$ cat src/rtl/pwm_pkg.sv
// Shared types and helpers for the PWM duty scheduler.
// Latency: n/a (package only).
// Backpressure: n/a (package only).
package pwm_pkg;

  localparam int unsigned PWM_PERIOD_DEFAULT = 2_000_000;
  localparam int unsigned NUM_REQ            = 4;
  localparam int unsigned DUTY_W             = 2;

  typedef enum logic [1:0] {
    ST_IDLE      = 2'd0,
    ST_WAIT_EDGE = 2'd1,
    ST_HOLD      = 2'd2
  } sched_state_e;

  // First requester at or after ptr, wrapping 3->0; returns ptr when nothing is pending.
  function automatic logic [1:0] rr_pick(input logic [3:0] req, input logic [1:0] ptr);
    logic [1:0] idx;
    logic [1:0] sel;
    sel = ptr;
    // Walk from the farthest candidate to the nearest so the nearest wins.
    for (int k = 3; k >= 0; k--) begin
      idx = ptr + 2'(k);
      if (req[idx]) sel = idx;
    end
    return sel;
  endfunction

  // Extracts requester idx's duty code from the packed duty bus.
  function automatic logic [1:0] duty_code(input logic [7:0] req_duty, input logic [1:0] idx);
    return req_duty[{idx, 1'b0} +: 2];
  endfunction

endpackage

$ cat src/rtl/pwm_duty_sched_if.sv
// Requester / PWM-side signal bundle of the duty scheduler.
// Latency: n/a (wires only).
// Backpressure: req is held by the requester until its ack pulse.
interface pwm_duty_sched_if;
  import pwm_pkg::*;

  logic [NUM_REQ-1:0]        req;
  logic [NUM_REQ*DUTY_W-1:0] req_duty;
  logic [NUM_REQ-1:0]        ack;
  logic [DUTY_W-1:0]         duty_o;
  logic [1:0]                grant_id;
  logic                      busy;
  logic                      period_tick;

  modport master (
    output req, req_duty,
    input  ack, duty_o, grant_id, busy, period_tick
  );

  modport slave (
    input  req, req_duty,
    output ack, duty_o, grant_id, busy, period_tick
  );

endinterface

$ cat src/rtl/pwm_period_timer.sv
// Free-running period counter 0..PERIOD-1 with a one-cycle tick on the last count.
// Latency: tick is registered and coincides with the counter holding PERIOD-1.
// Backpressure: none; runs every cycle outside reset.
module pwm_period_timer
  import pwm_pkg::*;
#(
  parameter int unsigned PERIOD = PWM_PERIOD_DEFAULT
) (
  input  logic clk,
  input  logic rst,
  output logic tick
);

  localparam int unsigned  CW   = (PERIOD > 1) ? $clog2(PERIOD) : 1;
  localparam logic [CW-1:0] LAST = CW'(PERIOD - 1);

  logic [CW-1:0] cnt_q, cnt_d;
  logic          tick_q, tick_d;

  // Next count wraps after LAST; tick is precomputed so it lines up with cnt_q == LAST.
  always_comb begin
    cnt_d  = (cnt_q == LAST) ? '0 : cnt_q + CW'(1);
    tick_d = (cnt_d == LAST);
  end

  // Counter and tick registers, cleared by reset so the PWM generator stays aligned.
  always_ff @(posedge clk) begin
    if (rst) begin
      cnt_q  <= '0;
      tick_q <= 1'b0;
    end else begin
      cnt_q  <= cnt_d;
      tick_q <= tick_d;
    end
  end

  assign tick = tick_q;

endmodule

$ cat src/rtl/pwm_duty_sched.sv
// Round-robin duty scheduler: grants one requester, applies its duty on a period boundary, holds it.
// Latency: grant 1 cycle after req; duty/ack 1 cycle after the next period_tick following the grant.
// Backpressure: requests wait while busy; a requester dropping req before application is abandoned.
module pwm_duty_sched
  import pwm_pkg::*;
#(
  parameter int unsigned PERIOD       = PWM_PERIOD_DEFAULT,
  parameter int unsigned HOLD_PERIODS = 4
) (
  input logic             clk,
  input logic             rst,
  pwm_duty_sched_if.slave bus
);

  localparam logic [7:0] HOLD_LOAD = 8'(HOLD_PERIODS - 1);

  sched_state_e       state_q, state_d;
  logic [1:0]         grant_id_q, grant_id_d;
  logic [1:0]         duty_lat_q, duty_lat_d;
  logic [1:0]         duty_q, duty_d;
  logic [NUM_REQ-1:0] ack_q, ack_d;
  logic [7:0]         hold_cnt_q, hold_cnt_d;
  logic [1:0]         rr_ptr_q, rr_ptr_d;
  logic               busy_q, busy_d;

  logic               tick;
  logic [1:0]         pick;

  pwm_period_timer #(.PERIOD(PERIOD)) u_timer (
    .clk  (clk),
    .rst  (rst),
    .tick (tick)
  );

  assign pick = rr_pick(bus.req, rr_ptr_q);

  // Next-state logic: grant in IDLE, apply on the period boundary, hold for HOLD_PERIODS ticks.
  always_comb begin
    state_d    = state_q;
    grant_id_d = grant_id_q;
    duty_lat_d = duty_lat_q;
    duty_d     = duty_q;
    ack_d      = '0;
    hold_cnt_d = hold_cnt_q;
    rr_ptr_d   = rr_ptr_q;

    case (state_q)
      ST_IDLE: begin
        // The grant only latches here; application waits for a tick seen in WAIT_EDGE.
        if (|bus.req) begin
          grant_id_d = pick;
          duty_lat_d = duty_code(bus.req_duty, pick);
          state_d    = ST_WAIT_EDGE;
        end
      end
      ST_WAIT_EDGE: begin
        // Withdrawal takes priority over a coincident tick; rr_ptr stays put.
        if (!bus.req[grant_id_q]) begin
          state_d = ST_IDLE;
        end else if (tick) begin
          duty_d     = duty_lat_q;
          ack_d      = 4'b0001 << grant_id_q;
          hold_cnt_d = HOLD_LOAD;
          state_d    = ST_HOLD;
        end
      end
      ST_HOLD: begin
        if (tick) begin
          if (hold_cnt_q == 8'd0) begin
            rr_ptr_d = grant_id_q + 2'd1;
            state_d  = ST_IDLE;
          end else begin
            hold_cnt_d = hold_cnt_q - 8'd1;
          end
        end
      end
      default: state_d = ST_IDLE;
    endcase

    busy_d = (state_d != ST_IDLE);
  end

  // Scheduler registers; reset abandons any grant in flight.
  always_ff @(posedge clk) begin
    if (rst) begin
      state_q    <= ST_IDLE;
      grant_id_q <= 2'd0;
      duty_lat_q <= 2'd0;
      duty_q     <= 2'd0;
      ack_q      <= '0;
      hold_cnt_q <= 8'd0;
      rr_ptr_q   <= 2'd0;
      busy_q     <= 1'b0;
    end else begin
      state_q    <= state_d;
      grant_id_q <= grant_id_d;
      duty_lat_q <= duty_lat_d;
      duty_q     <= duty_d;
      ack_q      <= ack_d;
      hold_cnt_q <= hold_cnt_d;
      rr_ptr_q   <= rr_ptr_d;
      busy_q     <= busy_d;
    end
  end

  assign bus.ack         = ack_q;
  assign bus.duty_o      = duty_q;
  assign bus.grant_id    = grant_id_q;
  assign bus.busy        = busy_q;
  assign bus.period_tick = tick;

endmodule

$ cat src/flat_wrapper.sv
// flat-port wrapper written by rule: the top's interface ports become plain ports
module pwm_duty_sched_flat import pwm_pkg::*;
#(
  parameter int unsigned PERIOD       = PWM_PERIOD_DEFAULT,
  parameter int unsigned HOLD_PERIODS = 4
)
  (clk, rst, bus_req, bus_req_duty, bus_ack, bus_duty_o, bus_grant_id, bus_busy, bus_period_tick);
  pwm_duty_sched_if bus_i ();
  input logic clk;
  input logic rst;
  input wire logic [$bits(bus_i.req)-1:0] bus_req;
  input wire logic [$bits(bus_i.req_duty)-1:0] bus_req_duty;
  output wire logic [$bits(bus_i.ack)-1:0] bus_ack;
  output wire logic [$bits(bus_i.duty_o)-1:0] bus_duty_o;
  output wire logic [$bits(bus_i.grant_id)-1:0] bus_grant_id;
  output wire logic [$bits(bus_i.busy)-1:0] bus_busy;
  output wire logic [$bits(bus_i.period_tick)-1:0] bus_period_tick;
  assign bus_i.req = bus_req;
  assign bus_i.req_duty = bus_req_duty;
  assign bus_ack = bus_i.ack;
  assign bus_duty_o = bus_i.duty_o;
  assign bus_grant_id = bus_i.grant_id;
  assign bus_busy = bus_i.busy;
  assign bus_period_tick = bus_i.period_tick;
  pwm_duty_sched #(.PERIOD(PERIOD), .HOLD_PERIODS(HOLD_PERIODS)) u_core (.clk(clk), .rst(rst), .bus(bus_i));
endmodule
$ cat config.mk
export PLATFORM = ihp-sg13g2
export DESIGN_NAME = pwm_duty_sched_flat
export DESIGN_NICKNAME = d
export VERILOG_FILES = /design/src/rtl/pwm_pkg.sv /design/src/rtl/pwm_duty_sched_if.sv /design/src/rtl/pwm_period_timer.sv /design/src/rtl/pwm_duty_sched.sv /design/src/flat_wrapper.sv
export SDC_FILE = /design/constraint.sdc
export NUM_CORES = 1
export LEC_CHECK = 0
export ABC_AREA = 0
export BUFFER_PORTS_ARGS = -buffer_cell sg13g2_buf_2
export CAP_MARGIN = 20
export CORE_ASPECT_RATIO = 1.2
export CORE_MARGIN = 22
export CORE_UTILIZATION = 42
export CTS_BUF_LIST = sg13g2_buf_2 sg13g2_buf_4 sg13g2_buf_8
export CTS_CLUSTER_SIZE = 8
export DETAILED_ROUTE_END_ITERATION = 8
export PLACE_DENSITY = 0.57
export SYNTH_ARGS = -nofsm -noshare
export SYNTH_HDL_FRONTEND = slang
export SYNTH_SLANG_ARGS = --single-unit
$ cat constraint.sdc
create_clock -name clk -period 2.6 [get_ports clk]
set_input_delay 0.26 -clock clk [delete_from_list [all_inputs] [get_ports clk]]
set_output_delay 0.26 -clock clk [all_outputs]
set_load 0.005 [all_outputs]
## Word level (Yosys, flattened, before mapping)

Cells that the tools add are included.

| storage, ports and cells | value |
|---|---|
| output and inout bits | 10 |
| flip-flop bits (word level) | 45 |
| word-level logic and storage cells | 70 |

| cells by class | value |
|---|---|
| muxes and demuxes | 26 |
| $lt $le $gt $ge | 5 |
| equal/unequal tests | 8 |
| shift-type cells | 2 |
| add/sub/neg operators | 6 |
| reductions and logical operators | 10 |
| bitwise logic cells | 3 |

Operators with widths:

| operator | count |
|---|---|
| 21-bit == test, second input constant | 2 |
| 8-bit 2-to-1 mux | 4 |
| 21-bit by 1-bit adder with 21-bit output, second input constant | 1 |
| 21-bit 2-to-1 mux | 1 |
| 2-bit 2-to-1 mux | 9 |
| 8-bit case mux with 2 select lines | 1 |
| 2-bit by 3-bit less-than comparator with 1-bit output, second input constant | 5 |
| 1-bit binary-select mux with 2-bit select | 5 |
| 8-bit zero test | 1 |
| 4-bit OR reduction | 2 |
| 8-bit by 4-bit indexed part select with 2-bit output | 1 |
| 8-bit by 1-bit subtractor with 8-bit output, second input constant | 1 |
| 2-bit != test, second input constant | 3 |
| 2-bit case mux with 3 select lines | 1 |
| 3-bit AND reduction | 2 |
| 1-bit 2-to-1 mux | 5 |
| 5-bit AND reduction | 1 |
| 2-bit by 1-bit adder with 2-bit output, second input constant | 2 |
| 2-bit adder, second input constant | 2 |
| 2-bit nonzero test | 2 |
| 1-bit by 2-bit << shifter with 4-bit output, first input constant | 1 |
| 1-bit inverter | 3 |
| 2-bit by 1-bit == test with 1-bit output, second input constant | 1 |
| 2-bit == test, second input constant | 1 |
| 3 further kinds | 3 |

## Logic depth before layout (Yosys ltp)

Gate-level depths: netlist of run 1.

| depth | value |
|---|---|
| depth in word-level cells | 8 |
| gate-level depth with buffers | 6 |

## Modules after synthesis

From an unflattened synthesis of run 1, not the netlist that was laid out.

| second synthesis, totals | value |
|---|---|
| cell total of the unflattened synthesis | 278 |
| area total of the unflattened synthesis | 4684.8 µm² |

By module, submodules not included:

| module | seq. area each (µm²) | area an instance (µm²) | cells an instance | times used |
|---|---|---|---|---|
| pwm_duty_sched | 1126.7 | 2563.7 | 158 | 1 |
| pwm_period_timer | 1077.8 | 2121.0 | 120 | 1 |

## Worst setup path after synthesis of run 1

OpenSTA, ideal clock, no wires.

| path | value |
|---|---|
| path type | register to register |
| start | register u_core.u_timer.cnt_q[4] |
| end | register u_core.u_timer.tick_q, in the netlist u_core.u_timer.tick |
| clock period less this slack | 1.191 ns |
| arrival time | 1.055 ns |
| stages on the path, launching flop included | 6 |
| library setup time | 0.135 ns |
| setup slack | 1.409 ns |
| cell sequence | dfrbpq_1 -> nand4_1 -> nor3_2 -> nand4_1 -> xor2_1 -> nor4_2 |

| on the way | value |
|---|---|
| longest elaborated chain between the ends | 3 |
| elaborated cells on any way between the ends | 4 |
| those cells by class | 1 x add/sub; 2 x eq/ne; 1 x mux |

Ends and longest elaborated chain:

| what | line | RTL |
|---|---|---|
| start: declaration | pwm_period_timer.sv:17 | `logic [CW-1:0] cnt_q, cnt_d;` |
| start signal: assignment | pwm_period_timer.sv:32 | `cnt_q <= cnt_d;` |
| 21-bit by 1-bit adder with 21-bit output or 21-bit == test (tied branches) | pwm_period_timer.sv:22 | `cnt_d = (cnt_q == LAST) ? '0 : cnt_q + CW'(1);` |
| 21-bit 2-to-1 mux * | pwm_period_timer.sv:22 |  |
| 21-bit == test * | pwm_period_timer.sv:23 | `tick_d = (cnt_d == LAST);` |
| end signal: assignment | pwm_period_timer.sv:33 | `tick_q <= tick_d;` |
| end: declaration | pwm_period_timer.sv:18 | `logic tick_q, tick_d;` |

Mark *: on every way between the ends. The rest lies on a longest branch, timed or not.
A chain may end at the register's enable or synchronous reset.

## Worst setup path after layout of run 1

| path | value |
|---|---|
| start | register u_core.grant_id_q[0], in the netlist u_core.bus.grant_id[0] |
| end | register u_core.duty_q[0], in the netlist u_core.bus.duty_o[0] |

| on the way | value |
|---|---|
| longest elaborated chain between the ends | 3 |

Ends and longest elaborated chain:

| what | line | RTL |
|---|---|---|
| start: declaration | pwm_duty_sched.sv:18 | `logic [1:0] grant_id_q, grant_id_d;` |
| start signal: assignment | pwm_duty_sched.sv:96 | `grant_id_q <= grant_id_d;` |
| 1-bit binary-select mux with 2-bit select | pwm_duty_sched.sv:58 | `if (!bus.req[grant_id_q]) begin` |
| 1-bit 2-to-1 mux (implied by the code) | pwm_duty_sched.sv:58 |  |
| 3-bit AND reduction (no source line) | -- |  |
| end signal: assignment | pwm_duty_sched.sv:98 | `duty_q <= duty_d;` |
| end: declaration | pwm_duty_sched.sv:20 | `logic [1:0] duty_q, duty_d;` |

Every way passes these cells. The select of a mux whose other input is x is not followed.

==> key figures, run 1 <==
Critical path
  – Crit-path max cell delay: between 0.2 and 0.3 ns
  – Worst EP required: 2.71 ns
  – WP data arrival: ~1.5 ns
  – Slowest CP cell: dfrbpq_1
  – Kind of cell adding the most delay to the critical path: multiplexers
  – Setup crit end kind: register
  – Cell Chain, Critical Path: mux4_1 -> and2_1 -> nand2_2 -> buf_1 -> mux2_1 -> nor2b_1
  – Critical path class: register to register
  – Worst Path Max Fanout: 8
  – Crit path buf inv count: 1
  – Critical Path Start Type: register

Global routing
  – GRT Overall Usage: 4.99%
  – Largest net degree at the start of global routing: 9
  – Gr ovfl total: 0
  – First-pass GRT wire length: 12.1 mm
  – Initial antenna violation count: 0
  – Vias in the first global route: between 2000 and 2500

Clock tree
  – CTS H-tree depth: 3
  – Hold buffer count at cts: 0
  – Cts repair resizes: 0
  – CTS tree: built
  – Worst skew pair latency: 0.23 ns
  – Clk sink count: 45
  – TritonCTS buffer count: 9
  – Root Driver: buf_4
  – CTS max path bufs: 2
  – Worst-path clk slew: 0.04 ns
  – Post-CTS setup buffer count: 0

Power
  – Pleak: 335 nW
  – Max IR drop VDD: between 1000 and 1500 uV
  – Pwr per Cell Area: about 250 nW/um^2

Timing
  – Setup total negative slack: 0 ns
  – Worst-margin pin slew: 0.359 ns
  – Max_slew headroom: 85.7%
  – Max Freq: between 700 and 800 MHz
  – Max Slew Vio Count: 0
  – Final Critical Period: 1.36 ns
  – Worst setup margin: 1.24 ns
  – RSZ-0062 raised after global routing: false
  – Final Skew: 0.00485 ns
  – Final Hold Fails: 0
  – Max-fanout violation count: 0
  – Final period utilization: about 52%
  – Finish-stage setup viols: 0

Route
  – Metal4 WL post-DR: 12 um
  – Iteration-0 DRC Markers: 80
  – Drt first pass iters: 6
  – DRC violation count after routing: 0
  – Metal3 wire length: 3.06 mm
  – WL/cell: 20.5 um
  – Final ANT Viol Nets: 0
  – Final WL: approximately 7 mm
  – Vias: approximately 1900
  – DR vias/cell: around 5.5
  – WL Metal2: between 4 and 5 mm

Placed design
  – Dpl hpwl: 5.64 mm
  – Final GP Congestion: 0.499
  – Port Buffers: 23
  – Pre-CTS setup slack: between 1 and 1.5 ns

Yosys
  – Netlist cell types: 30
  – Synth Register Bits: 45
  – Post-Syn Area per Cell: 16.4 sq um
  – Synth Cell Area: 4510 sq um
  – Primary FF master, synth: dfrbpq_1
  – Syn Inst Count: 274
  – Total number of yosys warnings: 1
  – Register area share after synthesis: 48.9%

Run status
  – Status: completed

Floorplanning
  – Floorplan row count: 29
  – Core Region: just over 10000 sq um
  – N_taps: 0
  – Die height: between 150 and 200 um
  – Initial core utilization: 43.7%
  – IO Pins: 24
  – Area of the die: 21800 sq um
  – Die Span X: 139 um

Finish
  – Share of cells above drive strength 1: about a tenth
  – Layout Nets: 365
  – N_diodes: 0
  – Commonest cells after routing, fill and taps aside: 45 x dfrbpq_1, 45 x tiehi, 34 x nor2_1
  – Layout area overhead: 14.7%

Hold path
  – Hold WC Path Type: input pin to register

Job
  – MaxCap Viol Count: 0
-- area by class of cell --
type                            instances  area (sq um)
Multi-Input combinational cell        208          2170
Clock buffer                            9           131
Sequential cell                        45          2200
Clock inverter                          3          16.3
Inverter                               12          65.3
Timing Repair Buffer                   30           259
Fill cell                             617          5140
Tie cell                               45           327
-- where the power goes --
group / total [W] / internal, W / switching (W)
registers: 0.000955 / 0.000947 / 0.00000745
logic: 0.0000652 / 0.0000275 / 0.0000376
clock network: 0.000279 / 0.000131 / 0.000148
total: 0.00130 / 0.00111 / 0.000194
-- state kept, by name, summed over array words and instances (netlist names) --
register	flops
u_core.duty_lat_q	2
u_core.bus.ack	4
u_core.bus.busy	1
u_core.u_timer.cnt_q	21
u_core.bus.duty_o	2
u_core.u_timer.tick	1
u_core.state_q	2
u_core.bus.grant_id	2
u_core.hold_cnt_q	8
u_core.rr_ptr_q	2
-- path summary, 6_finish.rpt --
| check | from | slack [ns] | cells past startpoint | to |
|---|---|---|---|---|
| setup / recovery | u_core.bus.grant_id[0]$_SDFFE_PP0P_ | 1.24 | 6 | u_core.bus.duty_o[0]$_SDFFE_PP0P_ |
| setup reg to reg | u_core.bus.grant_id[0]$_SDFFE_PP0P_ | 1.24 | 6 | u_core.bus.duty_o[0]$_SDFFE_PP0P_ |
| hold / removal | rst | 0.20 | 2 | u_core.rr_ptr_q[0]$_SDFFE_PP0P_ |
| hold reg to reg | u_core.hold_cnt_q[7]$_SDFFE_PP0P_ | 0.28 | 2 | u_core.hold_cnt_q[7]$_SDFFE_PP0P_ |
-- kinds of logic (layout without fill, tap and decap cells) --
family	count (synthesis)	count (layout)	share of synthesized area, %
AND/OR/NAND/NOR	142	142	29.4
flip-flops	45	45	48.9
XOR/XNOR	21	21	6.77
other	1	45	0.161
AO/OA/AOI/OAI	39	39	9.10
buffers and inverters	20	54	2.82
multiplexers	6	6	2.86
-- synthesized netlist by cell type, types with 2 or more instances --
| cell type | count | share of area, % |
|---|---|---|
| xnor2_1 | 10 | 3.2 |
| mux2_1 | 5 | 2.0 |
| a21o_1 | 8 | 2.3 |
| nand2_1 | 18 | 2.9 |
| buf_1 | 6 | 0.97 |
| nand4_1 | 13 | 3.1 |
| or4_1 | 2 | 0.64 |
| o21ai_1 | 8 | 1.6 |
| nor3_1 | 2 | 0.40 |
| nor2b_1 | 7 | 1.4 |
| buf_2 | 2 | 0.40 |
| nand2b_1 | 10 | 2.0 |
| dfrbpq_1 | 45 | 49 |
| nor4_2 | 2 | 0.97 |
| nor4_1 | 13 | 3.1 |
| or3_1 | 2 | 0.56 |
| a221oi_1 | 5 | 1.6 |
| or2_1 | 7 | 1.4 |
| a21oi_1 | 18 | 3.6 |
| nor2_1 | 34 | 5.5 |
| and2_1 | 11 | 2.2 |
| nand3_1 | 11 | 2.2 |
| inv_1 | 12 | 1.4 |
| nand3b_1 | 6 | 1.7 |
| xor2_1 | 11 | 3.5 |
| and3_1 | 2 | 0.56 |
-- layer usage --
| metal | track usage (%) | vias up | share of wire, % |
|---|---|---|---|
| Metal2 | 13.8 | 844 | 57 |
| Metal1 | - | 1100 | - |
| Metal5 | 0 | - | 0 |
| Metal4 | 0 | 0 | 0.17 |
| Metal3 | 7.13 | 4 | 42 |
-- through the flow --
step	std cells	hold WS [ns]	cell area [sq um]	power [W]	utilization, %
after global placement	340	0.271	5020	0.00103	48.7
after detailed placement	340	0.271	5020	0.00103	48.7
after CTS	352	0.192	5170	0.00131	50.1
final	352	0.200	5170	0.00130	50.1
after global routing	352	0.180	5170	0.00135	50.1
after floorplan	318	0.255	4820	0.00101	-
(Power assumes the default switching activity.)
==> run 2, diff against run 1 <==
--- a/config.mk
+++ b/config.mk
@@ -5,7 +5,7 @@
 export SDC_FILE = /design/constraint.sdc
 export NUM_CORES = 1
 export LEC_CHECK = 0
-export ABC_AREA = 0
+export ABC_AREA = 1
 export BUFFER_PORTS_ARGS = -buffer_cell sg13g2_buf_2
 export CAP_MARGIN = 20
 export CORE_ASPECT_RATIO = 1.2
==> constraint.sdc (replaced) <==
create_clock -name clk -period 1.3 [get_ports clk]
set_input_delay 0.13 -clock clk [delete_from_list [all_inputs] [get_ports clk]]
set_output_delay 0.13 -clock clk [all_outputs]
set_load 0.005 [all_outputs]
==> run 2 against run 1 <==
Compared with the run above: the flow now finishes with violations (setup timing); area after synthesis is 1.8% lower; clock power is 130% higher; combinational power is 130% higher; clock skew is 0.0074 ns higher; worst hold slack worse by 0.13 ns; maximum frequency is 13% lower; total power is 110% higher; die area is 1.2% lower; count of clock-buffer cells in the layout is 4 higher; wire length is 14% higher; critical endpoint is now u_core.u_timer.tick$_SDFF_PP0_; highest routed layer is now Metal5.
==> key figures, run 2 <==
Run status
  – Status: complete, but fails checks
  – Failing checks: setup timing

Yosys
  – Netlist cell types: 26 (-13%)
  – Post-Syn Area per Cell: 14.1 sq um (-14%)
  – Synth area leaders: dfrbpq_1 50%, nand2_1 7.5%, nor2_1 7.4%, inv_1 5.2%, a21oi_1 4.5%
  – Post-synth top area share: 49.8% (+0.88 points)
  – Synth Register Bits: 45 (unchanged)
  – Total number of yosys warnings: 1 (unchanged)
  – Cell taking the most area after synthesis: dfrbpq_1
  – Count leader, synth: nand2_1
  – Synth top cells by count: 46 x nand2_1, 45 x dfrbpq_1, 45 x nor2_1, 42 x inv_1, 22 x a21oi_1
  – Register area share after synthesis: 49.8% (+0.88 points)
  – Primary FF master, synth: dfrbpq_1
  – Synth Cell Area: 4430 sq um (-1.8%)
  – Syn Inst Count: 314 (+15%)

Clock tree
  – Worst skew pair latency: 0.24 ns (about the same)
  – Worst-path clk slew: 0.06 ns (+0.02 ns)
  – Hold buffer count at cts: 0 (unchanged)
  – CTS H-tree depth: 3 (unchanged)
  – Root Driver: buf_4
  – Clk sink count: 45 (unchanged)
  – CTS tree: built
  – CTS max path bufs: 2 (unchanged)
  – TritonCTS buffer count: 9 (unchanged)

Floorplanning
  – Area of the die: 21500 sq um (-1.2%)
  – Die Span X: 138 um (-0.61%)
  – Initial core utilization: 43.1% (-0.55 points)
  – Floorplan row count: 29 (unchanged)
  – Core Region: 10300 sq um (-0.51%)
  – Die height: 156 um (-0.64%)
  – N_taps: 0 (unchanged)
  – IO Pins: 24 (unchanged)

Timing
  – Max_slew headroom: 90.3% (+4.6 points)
  – Finish-stage setup viols: 18 (+18)
  – Worst-margin pin slew: 0.243 ns (-0.116 ns)
  – Worst setup margin: -0.264 ns (-1.51 ns)
  – Max Freq: 639 MHz (-13%)
  – RSZ-0062 raised after global routing: true
  – Max Slew Vio Count: 0 (unchanged)
  – Final Critical Period: 1.56 ns (+0.206 ns)
  – Max-fanout violation count: 0 (unchanged)
  – Final Skew: 0.0122 ns (+0.00735 ns)
  – Hold Worst Slack: 0.0659 ns (-0.134 ns)
  – Final period utilization: 120% (+68 points)
  – Final Hold Fails: 0 (unchanged)

Route
  – DR vias/cell: 4.87 (-12%)
  – Final ANT Viol Nets: 0 (unchanged)
  – Metal4 WL post-DR: 266 um (+2100%)
  – Iteration-0 DRC Markers: 119 (+49%)
  – WL Metal2: 5.04 mm (+22%)
  – Metal3 wire length: 2.89 mm (-5.4%)
  – Drt first pass iters: 5 (-1)
  – Final WL: 8.20 mm (+14%)
  – WL/cell: 16.2 um (-21%)
  – DRC violation count after routing: 0 (unchanged)
  – Vias: 2462 (+26%)

Finish
  – FILL cells: 600 (-2.8%)
  – Commonest cells after routing, fill and taps aside: 105 x buf_1, 45 x tiehi, 43 x inv_1
  – Number of flip-flops in the largest register: 21 (unchanged)
  – Share of cells above drive strength 1: 18.4% (+8.2 points)
  – Commonest non-fill, non-tap cell in the layout: buf_1
  – Layout Nets: 515 (+41%)
  – Layout area overhead: 38.9%
  – Final Core Density: 59.9% (+9.8 points)
  – Top reg by flops: u_core.u_timer.cnt_q
  – N_diodes: 0 (unchanged)

Critical path
  – R2R cell count: 12 (+6)
  – R2r setup slk: -0.26 ns (-1.51 ns)
  – WP data arrival: 1.67 ns (+0.20 ns)
  – Setup crit end kind: register
  – Critical Path Start Type: register
  – Worst EP required: 1.41 ns (-1.30 ns)
  – Worst Path Max Fanout: 4 (-4)
  – Critical path class: register to register

Global routing
  – Gr ovfl total: 0 (unchanged)
  – Initial antenna violation count: 0 (unchanged)
  – GRT Overall Usage: 5.47% (+0.49 points)
  – First-pass GRT wire length: 13.4 mm (+11%)
  – Largest net degree at the start of global routing: 9 (unchanged)
  – Vias in the first global route: 2336 (+14%)

Placed design
  – Final GP Congestion: 0.491 (-1.4%)
  – Port Buffers: 23 (unchanged)
  – Dpl hpwl: 6.18 mm (+9.5%)

Hold path
  – Hold WC Path Type: input pin to register
  – WHS Path Cells: 2 (unchanged)

Power
  – Pleak: 276 nW (-17%)
  – Pwr per Cell Area: 440 nW/um^2 (+75%)
  – Max IR drop VDD: 11400 uV (+730%)

Job
  – MaxCap Viol Count: 0 (unchanged)
run 2: cell count changes after synthesis, sizes merged, moves of 6 or more:
cell / change
nand2: +29
nor3: +14
or2: -7
nor2: +15
nor4: -11
o21ai: +12
nand4: -6
xor2: -11
inv: +30
a21o: -7
run 2: path summary, 6_finish.rpt:
check | startpoint | end
setup / recovery | u_core.u_timer.cnt_q[1]$_SDFF_PP0_ | u_core.u_timer.tick$_SDFF_PP0_
hold / removal | rst | u_core.u_timer.cnt_q[1]$_SDFF_PP0_
setup reg to reg | u_core.u_timer.cnt_q[1]$_SDFF_PP0_ | u_core.u_timer.tick$_SDFF_PP0_
hold reg to reg | u_core.hold_cnt_q[7]$_SDFFE_PP0P_ | u_core.hold_cnt_q[7]$_SDFFE_PP0P_
run 2: per-stage QoR:
stage / instance area (sq um) / TNS [ns] / power (W) / instances / setup slack, ns
after floorplan: 4780 / -0.768 / 0.00201 / 358 / -0.242
after global placement: 5610 / -1.03 / 0.00206 / 465 / -0.165
after detailed placement: 5610 / -1.37 / 0.00207 / 465 / -0.209
after CTS: 5910 / -1.48 / 0.00272 / 492 / -0.231
after global routing: 6150 / -4.83 / 0.00280 / 506 / -0.387
final: 6150 / -2.03 / 0.00270 / 506 / -0.264
run 2: repair_timing:
| item | in CTS | in global routing |
|---|---|---|
| setup buffers | 13 | 34 |
| resized for setup | 8 | 32 |
| endpoints found under the setup margin | 19 | 26 |
| pin swaps | 12 | 18 |
| gates cloned | 0 | 0 |
| hold endpoints to repair | 0 | 0 |
run 2: power breakdown:
| group | switching, W | internal, W |
|---|---|---|
| sequential | 0.00000986 | 0.00189 |
| combinational | 0.0000884 | 0.0000626 |
| clock | 0.000328 | 0.000320 |
run 2: critical path, stage by stage (launching register included):
cell      delay (ns)
dfrbpq_2        0.20
nand2_2         0.06
nor2_2          0.08
nand4_1         0.16
nor2_2          0.09
nand3_1         0.14
nor2_2          0.08
nand3_1         0.15
nor2_2          0.14
nor2_1          0.08
nor3_2          0.09
nand3_1         0.10
nor3_2          0.07
run 2: cell type report:
cell class | instances | area (sq um) | area share [%]
clock buffers | 13 | 167 | 2.72
repair buffers | 137 | 1100 | 17.8
tie cells | 45 | 327 | 5.31
flip-flops and latches | 45 | 2220 | 36.0
multi-input cells | 221 | 2090 | 34.1
inverters | 42 | 232 | 3.78
clock inverters | 3 | 16.3 | 0.266
run 2: routing by layer:
layer	vias to the layer above	share of wire, %	track usage [%]
Metal5	-	0.061	0
Metal4	2	3.2	0
Metal2	1004	61	16.6
Metal3	62	35	6.78
Metal1	1394	-	-
run 2: logic make-up (layout without fill, tap and decap cells):
family / after synthesis / in the layout / synth area share [%]
and+or+nand+nor: 168 / 168 / 32.0
AOI/OAI and AO/OA: 47 / 47 / 10.0
buffers and inverters: 47 / 195 / 6.03
DFF: 45 / 45 / 49.8
xor gates and xnor gates: 6 / 6 / 1.97
other: 1 / 45 / 0.164
==> run 3, diff against run 2 <==
--- a/config.mk
+++ b/config.mk
@@ -9,7 +9,7 @@
 export BUFFER_PORTS_ARGS = -buffer_cell sg13g2_buf_2
 export CAP_MARGIN = 20
 export CORE_ASPECT_RATIO = 1.2
-export CORE_MARGIN = 22
+export CORE_MARGIN = 35
 export CORE_UTILIZATION = 42
 export CTS_BUF_LIST = sg13g2_buf_2 sg13g2_buf_4 sg13g2_buf_8
 export CTS_CLUSTER_SIZE = 8
==> run 3 against run 2 <==
Compared with the run above: the run still ends with setup timing unresolved; final cell count decreased by 0.59%; count of clock-buffer cells in the layout unchanged; critical endpoint unchanged; core utilization decreased by 0.053 points; worst hold slack improved by 0.011 ns; largest cell class unchanged; register-to-register slack improved by 0.02 ns; total power decreased by 0.22%.
==> key figures, run 3 (synthesis results as in run 2) <==
Timing
  – RSZ-0062 raised after global routing: true
  – Max Freq: 649 MHz (+1.6%)
  – Worst-margin pin slew: 0.219 ns (-0.0234 ns)
  – Final Hold Fails: 0 (unchanged)
  – Finish-stage setup viols: 16 (-2)
  – Max Slew Vio Count: 0 (unchanged)
  – Worst setup margin: -0.240 ns (+0.0242 ns)
  – Max_slew headroom: 91.2% (+0.93 points)
  – Final Critical Period: 1.54 ns (-0.0242 ns)
  – Max-fanout violation count: 0 (unchanged)
  – Final period utilization: 118% (-1.9 points)
  – Final Skew: 0.00561 ns (-0.00660 ns)

Power
  – Max IR drop VDD: 5610 uV (-51%)
  – Pwr per Cell Area: 439 nW/um^2 (-0.13%)
  – Pleak: 276 nW (about the same)

Critical path
  – Worst Path Max Fanout: 4 (unchanged)
  – Critical path class: register to register
  – Setup crit end kind: register
  – WP data arrival: 1.65 ns (-0.02 ns)
  – Critical Path Start Type: register
  – Worst EP required: 1.41 ns (about the same)

Clock tree
  – CTS max path bufs: 2 (unchanged)
  – CTS tree: built
  – Root Driver: buf_4
  – Worst skew pair latency: 0.23 ns (about the same)
  – CTS H-tree depth: 3 (unchanged)
  – TritonCTS buffer count: 9 (unchanged)
  – Worst-path clk slew: 0.05 ns (about the same)
  – Clk sink count: 45 (unchanged)

Finish
  – Top reg by flops: u_core.u_timer.cnt_q
  – Commonest cells after routing, fill and taps aside: 98 x buf_1, 45 x tiehi, 42 x inv_1
  – Share of cells above drive strength 1: 20.1% (+1.7 points)
  – Layout area overhead: 38.8% (about the same)
  – N_diodes: 0 (unchanged)
  – Number of flip-flops in the largest register: 21 (unchanged)
  – Commonest non-fill, non-tap cell in the layout: buf_1
  – Final Cell Area: 6140 sq um (about the same)
  – Post-route insts no fill: 503 (-0.59%)
  – Layout Nets: 512 (-0.58%)

Global routing
  – GRT Overall Usage: 3.93% (-1.5 points)
  – Largest net degree at the start of global routing: 9 (unchanged)
  – Gr ovfl total: 0 (unchanged)
  – Initial antenna violation count: 0 (unchanged)
  – Vias in the first global route: 2357 (+0.90%)
  – First-pass GRT wire length: 13.5 mm (+1.2%)

Placed design
  – Placed insts: 462 (-0.65%)
  – Port Buffers: 23 (unchanged)
  – Placed inst area: 5580 sq um (-0.39%)
  – Pre-CTS setup slack: -0.207 ns (+0.00160 ns)
  – Final GP Congestion: 0.496 (+0.83%)
  – Dpl hpwl: 6.36 mm (+3.0%)

Route
  – Final WL: 8.38 mm (+2.3%)
  – Vias: 2344 (-4.8%)
  – Iteration-0 DRC Markers: 85 (-29%)
  – Drt first pass iters: 4 (-1)
  – DR vias/cell: 4.66 (-4.2%)
  – DRC violation count after routing: 0 (unchanged)
  – WL/cell: 16.7 um (+2.9%)
  – Final ANT Viol Nets: 0 (unchanged)

Job
  – MaxCap Viol Count: 0 (unchanged)

Run status
  – Failing checks: setup timing
  – Status: complete, but fails checks

Floorplanning
  – IO Pins: 24 (unchanged)
  – Die Span X: 164 um (+19%)
  – Initial core utilization: 43.1% (unchanged)
  – N_taps: 0 (unchanged)
  – Core Region: 10300 sq um (unchanged)
  – Die height: 182 um (+17%)
  – Floorplan row count: 29 (unchanged)
  – Area of the die: 29900 sq um (+39%)

Hold path
  – Hold WC Path Type: input pin to register
run 3: cell count changes in the layout (fill, tap and decap cells not counted), moves of 2 or more:
cell | before | now
nor3_2 | 8 | 10
nor3_1 | 9 | 7
buf_2 | 33 | 37
nor2_1 | 38 | 36
buf_1 | 105 | 98
nor2_2 | 11 | 13
run 3: where the power goes:
group	switching [W]	internal, W
clock network	0.000320	0.000320
registers	0.00000981	0.00189
logic	0.0000892	0.0000639
total	0.000419	0.00228
run 3: worst paths after layout:
path              slack [ns]                               start  depth (start not counted)                            endpoint
setup / recovery       -0.24  u_core.u_timer.cnt_q[2]$_SDFF_PP0_                         12      u_core.u_timer.tick$_SDFF_PP0_
hold / removal          0.08                                 rst                          2  u_core.u_timer.cnt_q[2]$_SDFF_PP0_
setup reg to reg       -0.24  u_core.u_timer.cnt_q[2]$_SDFF_PP0_                         12      u_core.u_timer.tick$_SDFF_PP0_
hold reg to reg         0.29   u_core.bus.duty_o[1]$_SDFFE_PP0P_                          2   u_core.bus.duty_o[1]$_SDFFE_PP0P_
run 3: critical path, cell delays in order, from the launching register on:
cell and delay, ns:
dfrbpq_2 0.20, nand2_2 0.06, nor2_2 0.08, nand4_1 0.16, nor2_2 0.10, nand3_1 0.12, nor2_2 0.09, nand3_1 0.13
nor2_2 0.14, nor2_1 0.08, nor3_2 0.09, nand3_1 0.11, nor3_2 0.07
run 3: per-layer routing:
metal,wire length [um],GRT usage (%)
Metal5,0,0
Metal4,110,0
Metal3,2980,5.41
Metal2,5300,10.9
run 3: through the flow:
step	setup TNS (ns)	util (%)	hold WS [ns]	power (W)
finish	-1.47	59.9	0.0767	0.00270
CTS	-1.38	58.4	0.0646	0.00272
global placement	-1.08	54.4	0.270	0.00206
detailed placement	-1.31	54.4	0.270	0.00207
floorplan	-0.768	-	0.249	0.00201
global route	-4.32	59.9	0.0539	0.00280
run 3: layout make-up:
cell class | count | area, sq um
fill | 609 | 4120
sequential | 45 | 2220
multi-input combinational | 221 | 2110
timing repair buffer | 134 | 1070
tie | 45 | 327
inverter | 42 | 234
clock buffer | 13 | 167
clock inverter | 3 | 16.3
run 3: repair_timing:
| item | in CTS | in global routing |
|---|---|---|
| pin swaps | 19 | 21 |
| setup buffers | 22 | 11 |
| hold buffers | 0 | 0 |
| resized for setup | 14 | 33 |
| endpoints found under the hold margin | 0 | 0 |
| endpoints found under the setup margin | 19 | 25 |
